<file path="config.mk">
export PLATFORM = asap7
export DESIGN_NAME = matrix_arbiter
export DESIGN_NICKNAME = d
export VERILOG_FILES = /design/src/rtl/matrix_arbiter.sv
export SDC_FILE = /design/constraint.sdc
export NUM_CORES = 1
export LEC_CHECK = 0
export BUFFER_PORTS_ARGS = -buffer_cell BUFx2_ASAP7_75t_R
export CORE_MARGIN = 2
export CORE_UTILIZATION = 35
export CORNER = TC
export CTS_CLUSTER_DIAMETER = 15
export CTS_CLUSTER_SIZE = 40
export DETAILED_ROUTE_END_ITERATION = 16
export GPL_TIMING_DRIVEN = 1
export SLEW_MARGIN = 0
export SYNTH_ARGS = -nofsm -noshare
export SYNTH_HDL_FRONTEND = slang
export SYNTH_SLANG_ARGS = --single-unit
</file>
<file path="constraint.sdc">
# times in ps, capacitances in fF
create_clock -name clk -period 240 [get_ports clk]
set_clock_uncertainty 15 [all_clocks]
set_input_delay 36 -clock clk [delete_from_list [all_inputs] [get_ports clk]]
set_output_delay 36 -clock clk [all_outputs]
set_load 1 [all_outputs]
</file>
<file path="src/rtl/matrix_arbiter.sv">
// Round-robin arbiter granting two requesters onto one shared matrix-vector engine.
// Define MATRIX_ARB_TIMEOUT_EN to add a RUN-state timeout that returns rsp_err=1.
module matrix_arbiter #(
  parameter int W        = 8,
  parameter int R        = 3,
  parameter int C        = 3,
  parameter int HOLD_CYC = 2,
  parameter int TIMEOUT  = 64
) (
  input  logic                 clk,
  input  logic                 reset,
  input  logic                 req0_valid,
  output logic                 req0_ready,
  input  logic [W*C-1:0]       req0_x,
  input  logic [W*R*C-1:0]     req0_m,
  input  logic [W*R-1:0]       req0_b,
  input  logic                 req1_valid,
  output logic                 req1_ready,
  input  logic [W*C-1:0]       req1_x,
  input  logic [W*R*C-1:0]     req1_m,
  input  logic [W*R-1:0]       req1_b,
  output logic                 rsp0_valid,
  output logic [3*W*R-1:0]     rsp0_y,
  output logic                 rsp1_valid,
  output logic [3*W*R-1:0]     rsp1_y,
  output logic                 rsp_err,
  output logic                 eng_hold,
  output logic [W*C-1:0]       eng_x,
  output logic [W*R*C-1:0]     eng_m,
  output logic [W*R-1:0]       eng_b,
  input  logic [3*W*R-1:0]     eng_y,
  input  logic                 eng_done,
  output logic                 busy
);

  localparam int XW  = W*C;
  localparam int MW  = W*R*C;
  localparam int BW  = W*R;
  localparam int YW  = 3*W*R;
  localparam int HCW = (HOLD_CYC > 1) ? $clog2(HOLD_CYC) : 1;

  localparam logic [1:0] S_IDLE = 2'd0;
  localparam logic [1:0] S_LOAD = 2'd1;
  localparam logic [1:0] S_RUN  = 2'd2;

  if (HOLD_CYC < 1 || TIMEOUT < 1) begin : g_param_check
    $error("matrix_arbiter: HOLD_CYC and TIMEOUT must be at least 1");
  end

  logic [1:0]     state_q, state_d;
  logic [HCW-1:0] hold_cnt_q, hold_cnt_d;
  logic           owner_q, owner_d;
  logic           last_q, last_d;
  logic [XW-1:0]  x_q, x_d;
  logic [MW-1:0]  m_q, m_d;
  logic [BW-1:0]  b_q, b_d;
  logic [YW-1:0]  y0_q, y0_d;
  logic [YW-1:0]  y1_q, y1_d;
  logic           v0_q, v0_d;
  logic           v1_q, v1_d;

`ifdef MATRIX_ARB_TIMEOUT_EN
  localparam int TCW = (TIMEOUT > 1) ? $clog2(TIMEOUT) : 1;
  logic [TCW-1:0] run_cnt_q, run_cnt_d;
  logic           err_q, err_d;
`endif

  logic idle;
  logic win1;
  logic xfer;

  assign idle = (state_q == S_IDLE);

  // Both valid: the side not granted last wins; otherwise whichever is valid.
  always_comb begin
    if (req0_valid && req1_valid) win1 = ~last_q;
    else                          win1 = req1_valid;
  end

  assign req0_ready = !reset && idle && req0_valid && !win1;
  assign req1_ready = !reset && idle && req1_valid &&  win1;
  assign xfer       = req0_ready || req1_ready;

  always_comb begin
    state_d    = state_q;
    hold_cnt_d = hold_cnt_q;
    owner_d    = owner_q;
    last_d     = last_q;
    x_d        = x_q;
    m_d        = m_q;
    b_d        = b_q;
    y0_d       = y0_q;
    y1_d       = y1_q;
    v0_d       = 1'b0;
    v1_d       = 1'b0;
`ifdef MATRIX_ARB_TIMEOUT_EN
    run_cnt_d  = run_cnt_q;
    err_d      = 1'b0;
`endif
    case (state_q)
      S_IDLE: begin
        if (xfer) begin
          state_d    = S_LOAD;
          hold_cnt_d = '0;
          owner_d    = win1;
          last_d     = win1;
          x_d        = win1 ? req1_x : req0_x;
          m_d        = win1 ? req1_m : req0_m;
          b_d        = win1 ? req1_b : req0_b;
        end
      end
      S_LOAD: begin
        if (hold_cnt_q == HCW'(HOLD_CYC - 1)) begin
          state_d = S_RUN;
`ifdef MATRIX_ARB_TIMEOUT_EN
          run_cnt_d = '0;
`endif
        end else begin
          hold_cnt_d = hold_cnt_q + HCW'(1);
        end
      end
      S_RUN: begin
        if (eng_done) begin
          state_d = S_IDLE;
          if (owner_q) begin
            y1_d = eng_y;
            v1_d = 1'b1;
          end else begin
            y0_d = eng_y;
            v0_d = 1'b1;
          end
        end
`ifdef MATRIX_ARB_TIMEOUT_EN
        // Timeout pulses the owner's valid but leaves its result untouched.
        else if (run_cnt_q == TCW'(TIMEOUT - 1)) begin
          state_d = S_IDLE;
          err_d   = 1'b1;
          if (owner_q) v1_d = 1'b1;
          else         v0_d = 1'b1;
        end else begin
          run_cnt_d = run_cnt_q + TCW'(1);
        end
`endif
      end
      default: state_d = S_IDLE;
    endcase
  end

  always_ff @(posedge clk) begin
    if (reset) begin
      state_q    <= S_IDLE;
      hold_cnt_q <= '0;
      owner_q    <= 1'b0;
      last_q     <= 1'b1;
      x_q        <= '0;
      m_q        <= '0;
      b_q        <= '0;
      y0_q       <= '0;
      y1_q       <= '0;
      v0_q       <= 1'b0;
      v1_q       <= 1'b0;
`ifdef MATRIX_ARB_TIMEOUT_EN
      run_cnt_q  <= '0;
      err_q      <= 1'b0;
`endif
    end else begin
      state_q    <= state_d;
      hold_cnt_q <= hold_cnt_d;
      owner_q    <= owner_d;
      last_q     <= last_d;
      x_q        <= x_d;
      m_q        <= m_d;
      b_q        <= b_d;
      y0_q       <= y0_d;
      y1_q       <= y1_d;
      v0_q       <= v0_d;
      v1_q       <= v1_d;
`ifdef MATRIX_ARB_TIMEOUT_EN
      run_cnt_q  <= run_cnt_d;
      err_q      <= err_d;
`endif
    end
  end

  // Outputs are forced to their reset values for the whole time reset is high.
  assign busy       = !reset && !idle;
  assign eng_hold   = reset || (state_q != S_RUN);
  assign eng_x      = reset ? '0 : x_q;
  assign eng_m      = reset ? '0 : m_q;
  assign eng_b      = reset ? '0 : b_q;
  assign rsp0_valid = !reset && v0_q;
  assign rsp1_valid = !reset && v1_q;
  assign rsp0_y     = reset ? '0 : y0_q;
  assign rsp1_y     = reset ? '0 : y1_q;

`ifdef MATRIX_ARB_TIMEOUT_EN
  assign rsp_err = !reset && err_q;
`else
  assign rsp_err = 1'b0;
`endif

endmodule

</file>
==> results.toml, run 1 <==
[timing]
fmax_mhz = 3270
tightest_slew_ps = 208.3
slew_headroom = 0.3490
setup_viol = 411
layout_setup_ws_ps = -65.83
hold_viol = 0
rsz0062_at_grt = "true"
drv_slew = 0
period_needed_ps = 305.8
tns_ps = -12159
period_share = 1.274

[critical_path]
slowest_stage = "DFFHQNx3"
cp_data_arrival_time_ps = 366
cpMostUsedCell = "BUFx12f"
critPathTopFamily = "buffers and inverters"
crit_chain = "BUFx3, BUFx12f, BUFx12f, BUFx12f, OA211x2, AO21x1, OA211x2"
crit_buf_inv = 4
criticalPathCategory = "reg -> reg"
cpPeakStageDelay_ps = 73
end_kind = "flop"
setup.worst_path.start_class = "flop"
path_max_fanout = 18
crit_required_ps = 300

[clocking]
worstSkewPairLatency_ps = 84
h-tree-depth = 1
clk_pin_slew_worst_paths_ps = 28
cts_root_buf = "BUFx8"
cts.sinks = 271
cts_made_buffers = 11
clock_path_buffers = 3
cts_tree = "built"

[routing]
wl_per_cell_um = 2.766
drcViolationCount = 0
dr_total_vias = 18510
drt_first_pass_iters = 4
ant_nets = 0
drt-initial-drc-count = 583
post_drt_via_cell_ratio = 7.234
wl_um = 7079

[floorplan]
die_y_um = 27.78
start_util = 0.3555
ioPinCount = 588
die_w_um = 27.78
core_area_um2 = 556.9
fp-row-count = 87
die_area_um2 = 771.8

[synthesis]
yosys.area.top_type_share = 0.3992
syn_area_per_cell_um2 = 0.1311
async_reset_ff_frac = 0
synth_cells = 1510
yosys_warnings = 1
synthFlopType = "DFFHQNx1"
synth_most_common_cell = "OA211x2"
synthTopCellsByArea = "DFFHQNx1 40%, OA211x2 23%, NOR2x1 12%"
synth-seq-cells = 271
syn_nets = 1827
synth_common_cells = "384 x OA211x2, 271 x DFFHQNx1, 270 x NOR2x1"
synth_top_area_cell = "DFFHQNx1"
yosysUniqueCellTypes = 26
ys_seq_area_frac = 0.3992
netlist_area_um2 = 197.9

[run_status]
violations = "negative setup slack"
outcome = "finished with violations"

[place]
dp_hpwl_um = 5030
gp_congestion = 0.5945
port_buffers = 586

[job]
drv_cap = 0

[cells_and_area]
fin_util = 0.5258
fillers = 2676
drive_above_1_share = 0.6612
register_area_um2 = 79.07
antenna_cells = 0
synthToLayoutAreaGrowth_pct = 47.92
nets = 2699
multi_input_area_um2 = 112.2

[global_route]
grt-ovfl-total = 0
grt_max_degree = 94
grt_use_total = 0.1036
grt_pass1_vias = 17130
grt_pass1_wl_um = 10210

[worst_hold_path]
hold_class = "in -> reg"

[power_and_ir_drop]
p_total_mw = 2.999
p_leak_nw = 311.6
power.density_nw_per_um2 = 10240
peakVddDrop_v = 0.005836
## placed cells by master, fill, tap and decap left out, types with 2 or more instances in the layout
master / count
AND2x2: 3
BUFx16f: 9
AO21x1: 120
BUFx24: 2
BUFx4: 8
BUFx4f: 6
INVx1: 4
NAND2x1: 133
OR3x1: 3
DFFHQNx1: 269
OA211x2: 384
AND3x1: 3
NOR2x1: 270
NAND2x2: 132
BUFx12f: 57
BUFx8: 4
BUFx6f: 48
OR4x2: 2
BUFx2: 881
BUFx3: 28
## layer usage
layer	track usage	routed length [um]	vias up
M2	0.2275	2560	9766
M4	0.05425	977	329
M3	0.1932	3090	1407
M5	0.03410	447	4
M1	-	-	7006
M7	0	0	-
M6	0	2	0
## where the power goes
part / internal [mW] / switching [mW]
Combinational: 0.435 / 0.323
Clock: 0.301 / 0.465
Sequential: 1.42 / 0.0561
## registers in the layout, indices dropped and copies added (netlist names)
signal,count
b_q,24
hold_cnt_q,1
last_q,1
m_q,72
owner_q,1
state_q,2
v0_q,1
v1_q,1
x_q,24
y0_q,72
y1_q,72
## cell type report
cell class,count,area share
sequential,271,0.2700
clock inverter,4,0.004780
inverter,7,0.001344
multi-input combinational,1059,0.3832
tap,174,0.01733
timing repair buffer,1031,0.3123
tie,1,0.0001494
clock buffer,12,0.01081
## cells by family after synthesis
logic type / after synthesis / synth area share
and+or+nand+nor: 550 / 0.2441
AOI/OAI and AO/OA: 509 / 0.2824
DFF: 271 / 0.3992
buffers and inverters: 179 / 0.07403
other: 1 / 0.0002210
## metrics by stage
| stage | hold WS (ps) | cells | area [um^2] | setup slack, ps |
|---|---|---|---|---|
| floorplan | 40.40 | 1510 | 206.0 | -15.10 |
| global placement | 53.87 | 2184 | 246.5 | -24.77 |
| global route | 0.04476 | 2559 | 292.8 | -71.72 |
| finish | 1.897 | 2559 | 292.8 | -65.83 |
| detailed placement | 54.02 | 2184 | 246.5 | -26.12 |
| CTS | 0.09240 | 2541 | 287.6 | -63.77 |
## timing repair
action | CTS | global route
gates resized for setup | 199 | 63
gates cloned | 44 | 4
endpoints found under the setup margin | 359 | 521
hold buffers | 282 | 17
pin swaps | 47 | 47
endpoints found under the hold margin | 267 | 18
setup buffers | 15 | 0
## tightest hold or removal path: cells and delay by family
| kind | cells | cell delay [ps] |
|---|---|---|
| compound gates | 2 | 49 |
| buf+inv | 2 | 32 |
## worst paths after layout
kind / slack (ps) / from / end / cells past startpoint
worst min register to register: 55 / hold_cnt_q / state_q[0] / 3
worst min-delay path: 2 / req0_b[2] / b_q[2] / 4
worst max register to register: -66 / last_q / x_q[17] / 7
worst max-delay path: -66 / last_q / x_q[17] / 7
Power figures use the tool's default switching activity.
==> inputs of run 2 (changes only) <==
Settings changed: CORE_MARGIN 2 to 1.2, CORE_UTILIZATION 35 to 45, PLACE_DENSITY from default to 0.77.
==> results.toml, run 2 (same netlist as run 1, synthesis figures left out) <==
[clocking]
h-tree-depth = 1
clock_path_buffers = 3
cts.sinks = 271
cts_made_buffers = 10
clk_pin_slew_worst_paths_ps = 66
cts_tree = "built"
worstSkewPairLatency_ps = 104
cts_root_buf = "BUFx4"

[routing]
drt-initial-drc-count = 721
ant_nets = 0
wl_m3_um = 4679
wl_per_cell_um = 2.990
dr_total_vias = 23680
drt_first_pass_iters = 5
drcViolationCount = 0
post_drt_via_cell_ratio = 7.633
wirelength_m2_um = 2580
wl_um = 9275
routed-wl-m4_um = 1466

[power_and_ir_drop]
power.switching_uw = 933.8
p_int_mw = 2.203
p_leak_nw = 414.4
combPwrFrac = 0.347
p_total_mw = 3.137
power.density_nw_per_um2 = 8931
p_seq_frac = 0.469
p_sw_frac = 0.2977
peakVddDrop_v = 0.007630
clkPwrFrac = 0.183

[cells_and_area]
drive_above_1_share = 0.7632
top_regs = "m_q: 72 flops, y0_q: 72 flops, y1_q: 72 flops"
stdcell_area_um2 = 351.2
synthToLayoutAreaGrowth_pct = 77.43
fin_util = 0.8083
fillers = 1165
register_area_um2 = 79.05
multi_input_area_um2 = 118.7
layout_commonest_cell = "BUFx2"
antenna_cells = 0
final_cell_mix = "917 x BUFx2, 525 x BUFx3, 384 x OA211x2"
nets = 3262

[floorplan]
die_area_um2 = 546.3
die_y_um = 23.37
start_util = 0.4556
ioPinCount = 588
core_area_um2 = 434.5
die_w_um = 23.37
fp-row-count = 77

[job]
drv_cap = 0

[global_route]
grt_use_total = 0.1578
grt_pass1_vias = 19850
grt_pass1_wl_um = 11260
grt_max_degree = 93
grt-ovfl-total = 0

[place]
port_buffers = 586
place_area_um2 = 246.0
dp_hpwl_um = 4255
gp_congestion = 0.5791

[timing]
period_share = 1.364
period_needed_ps = 327.4
hold_ws_ps = -10.47
slew_headroom = 0.4259
setup_viol = 538
drv_slew = 0
tns_ps = -19280
layout_setup_ws_ps = -87.36
tightest_slew_ps = 183.7
hold_viol = 36
fmax_mhz = 3055
rsz0062_at_grt = "true"

[critical_path]
end_kind = "primary output"
criticalPathCategory = "reg -> out"
path_max_fanout = 2
cp_data_arrival_time_ps = 276
crit_required_ps = 189
setup.worst_path.start_class = "flop"

[run_status]
outcome = "finished with violations"
violations = "negative hold slack, negative setup slack"

[worst_hold_path]
hold_class = "in -> reg"
[run 2: cell types whose count changed in the layout (fill, tap and decap cells not counted), sizes merged]
cell     before   now
BUF        1043  1609
CKINVDC       4     1
[run 2: layout make-up]
| class | count | share of cell area |
|---|---|---|
| clock inverter | 1 | 0.0009963 |
| clock buffer | 14 | 0.005480 |
| multi-input combinational | 1059 | 0.3378 |
| tap | 154 | 0.01279 |
| inverter | 7 | 0.001079 |
| sequential | 271 | 0.2251 |
| tie | 1 | 0.0001245 |
| timing repair buffer | 1595 | 0.4166 |
[run 2: per-stage QoR]
step	cells	worst slack, ps
global route	3102	-81.26
CTS	2822	-73.84
finish	3102	-87.36
detailed placement	2157	-27.96
floorplan	1510	-15.10
global placement	2157	-25.34
[run 2: final timing paths]
check | cells after the start | endpoint | from | slack (ps)
worst max-delay path | 5 | req1_ready | last_q | -87
worst min-delay path | 4 | m_q[50] | reset | -10
worst max register to register | 8 | y1_q[26] | state_q[0] | -73
worst min register to register | 3 | state_q[0] | hold_cnt_q | 56
[run 2: per-layer routing]
| layer | vias up | GRT usage |
|---|---|---|
| M7 | - | 0 |
| M6 | 0 | 0 |
| M5 | 4 | 0.04362 |
| M4 | 511 | 0.06634 |
| M3 | 2866 | 0.3337 |
| M2 | 12160 | 0.3230 |
| M1 | 8132 | - |
[run 2: worst max-delay path, cell delays in order, from the launching register on]
cell and delay (ps):
DFFHQNx2 76, OAI21x1 21, BUFx6f 21, BUFx6f 16
NOR3x1 14, BUFx3 23
[run 2: repair_timing]
| action | in CTS | in global routing |
|---|---|---|
| setup endpoints to repair | 532 | 538 |
| hold buffers | 471 | 128 |
| hold endpoints to repair | 270 | 122 |
| gates cloned | 63 | 8 |
| setup buffers | 116 | 154 |
| pin swaps | 139 | 165 |
| gates resized for setup | 392 | 322 |
[run 2: power groups by stage]
stage	combinational [mW]	clock, mW	sequential, mW
6_report	1.09	0.576	1.47
5_1_grt	1.11	0.592	1.47
4_1_cts	0.888	0.555	1.48
3_5_place_dp	0.589	0	1.53
3_3_place_gp	0.585	0	1.53
2_1_floorplan	0.417	0	1.53
==> inputs of run 3 (changes only) <==
Settings changed: BUFFER_PORTS_ARGS -buffer_cell BUFx2_ASAP7_75t_R to -buffer_cell BUFx3_ASAP7_75t_R, TNS_END_PERCENT from default to 20.
==> results.toml, run 3 (same netlist as run 1, synthesis figures left out) <==
[run_status]
outcome = "finished with violations"
violations = "negative setup slack"

[cells_and_area]
multi_input_area_um2 = 112.3
layout_commonest_cell = "BUFx2"
final_cell_mix = "680 x BUFx2, 624 x BUFx3, 384 x OA211x2"
synthToLayoutAreaGrowth_pct = 64.94
register_area_um2 = 79.05
antenna_cells = 0
final_cells = 2933
nets = 3092
fillers = 1349
fin_util = 0.7514
drive_above_1_share = 0.7100
top_regs = "m_q: 72 flops, y0_q: 72 flops, y1_q: 72 flops"

[timing]
tightest_slew_ps = 173.4
slew_headroom = 0.4581
rsz0062_at_grt = "true"
layout_setup_ws_ps = -81.70
setup_viol = 536
drv_slew = 0
hold_ws_ps = 0.2949
period_share = 1.340
period_needed_ps = 321.7
hold_viol = 0
fmax_mhz = 3109

[power_and_ir_drop]
power.density_nw_per_um2 = 9129
p_total_mw = 2.980
p_leak_nw = 360.1
peakVddDrop_v = 0.006597

[global_route]
grt_use_total = 0.1415
grt_pass1_vias = 18580
grt_max_degree = 89
grt-ovfl-total = 0
grt_pass1_wl_um = 10220

[critical_path]
reg2reg_depth = 5
criticalPathCategory = "reg -> out"
r2r_start = "last_q"
setup.worst_path.start_class = "flop"
r2r_setup_slack_ps = -68
end_kind = "primary output"
cp_data_arrival_time_ps = 271
r2r_end = "b_q[13]"
path_max_fanout = 4
crit_chain = "OAI21x1, BUFx3, AND5x2, BUFx6f"
slowest_stage = "DFFHQNx2"
crit_required_ps = 189
cpPeakStageDelay_ps = 70

[place]
dp_cells = 2167
gp_congestion = 0.5866
dp_hpwl_um = 4303
port_buffers = 586

[worst_hold_path]
hold_path_end = "x_q[22]"
hold_path.startpoint = "req0_x[22]"
hold_class = "in -> reg"
whs_path_depth = 5

[floorplan]
fp-row-count = 77
start_util = 0.4556
die_w_um = 23.37
core_area_um2 = 434.5
ioPinCount = 588
die_area_um2 = 546.3
die_y_um = 23.37

[routing]
dr_total_vias = 21860
wirelength_m2_um = 2405
routed-wl-m4_um = 1329
ant_nets = 0
drcViolationCount = 0
drt-initial-drc-count = 648
drt_first_pass_iters = 5
wl_m3_um = 3866
post_drt_via_cell_ratio = 7.452
wl_per_cell_um = 2.723
wl_um = 7987

[clocking]
clk_pin_slew_worst_paths_ps = 47
cts_root_buf = "BUFx4"
clock_path_buffers = 3
cts_made_buffers = 10
cts_tree = "built"
h-tree-depth = 1
worstSkewPairLatency_ps = 98
cts.sinks = 271

[job]
drv_cap = 0
==> run 3: changes by cell type in the layout (fill, tap and decap cells not counted), moves of 2 or more <==
| cell | delta |
|---|---|
| BUFx2 | -237 |
| NAND2x1 | +107 |
| NAND2x2 | -107 |
| BUFx3 | +99 |
| BUFx12f | -39 |
| BUFx6f | +11 |
| BUFx16f | -4 |
| BUFx10 | +2 |
| NOR2x1 | +2 |
| NOR2x2 | -2 |
==> run 3: layout make-up <==
cell class	count	share of cell area
Timing Repair Buffer	1425	0.3919
Clock buffer	15	0.006118
Tap cell	154	0.01375
Clock inverter	1	0.0009825
Multi-Input combinational cell	1059	0.3438
Inverter	7	0.001161
Sequential cell	271	0.2421
Tie cell	1	0.0001340
==> run 3: per-layer routing <==
| layer | GRT usage | vias to the layer above | part of all wire |
|---|---|---|---|
| M7 | 0 | - | 0 |
| M3 | 0.2776 | 2385 | 0.48 |
| M6 | 0 | 0 | 0 |
| M4 | 0.07371 | 379 | 0.17 |
| M5 | 0.04268 | 0 | 0.048 |
| M2 | 0.2988 | 11300 | 0.30 |
| M1 | - | 7793 | - |
==> run 3: where the power goes <==
group          internal (mW)  switching (mW)
Clock                  0.159           0.400
Sequential              1.41          0.0663
Combinational          0.560           0.381
Total                   2.13           0.847
==> run 3: timing repair <==
item	in CTS	in global routing
setup endpoints to repair	534	538
hold endpoints to repair	267	158
setup buffers	23	5
gates resized for setup	190	87
hold buffers	449	225
gates cloned	37	12
pin swaps	270	120
==> run 3: worst max path at each step <==
stage          startpoint         end  slack, ps
4_1_cts            last_q  req0_ready        -81
6_report           last_q  req0_ready        -82
3_5_place_dp   state_q[0]    y1_q[42]        -20
5_1_grt            last_q  req0_ready        -91
2_1_floorplan  state_q[1]     b_q[10]        -15
3_3_place_gp       last_q     m_q[57]        -19
==> run 3: worst max-delay path, delay by kind of cell (launching register included) <==
family / cells / cell delay [ps]
buffers and inverters: 2 / 45
and+or+nand+nor: 1 / 33
AOI/OAI and AO/OA: 1 / 27
DFF: 1 / 70
==> run 3: through the flow <==
stage / area, um^2 / TNS [ps] / setup WS [ps]
after CTS: 303.4 / -13999 / -81.49
after detailed placement: 252.9 / -3985 / -20.44
after global routing: 326.5 / -20457 / -90.77
after floorplan: 200.7 / -2990 / -15.10
final: 326.5 / -17227 / -81.70
after global placement: 252.9 / -3655 / -18.51
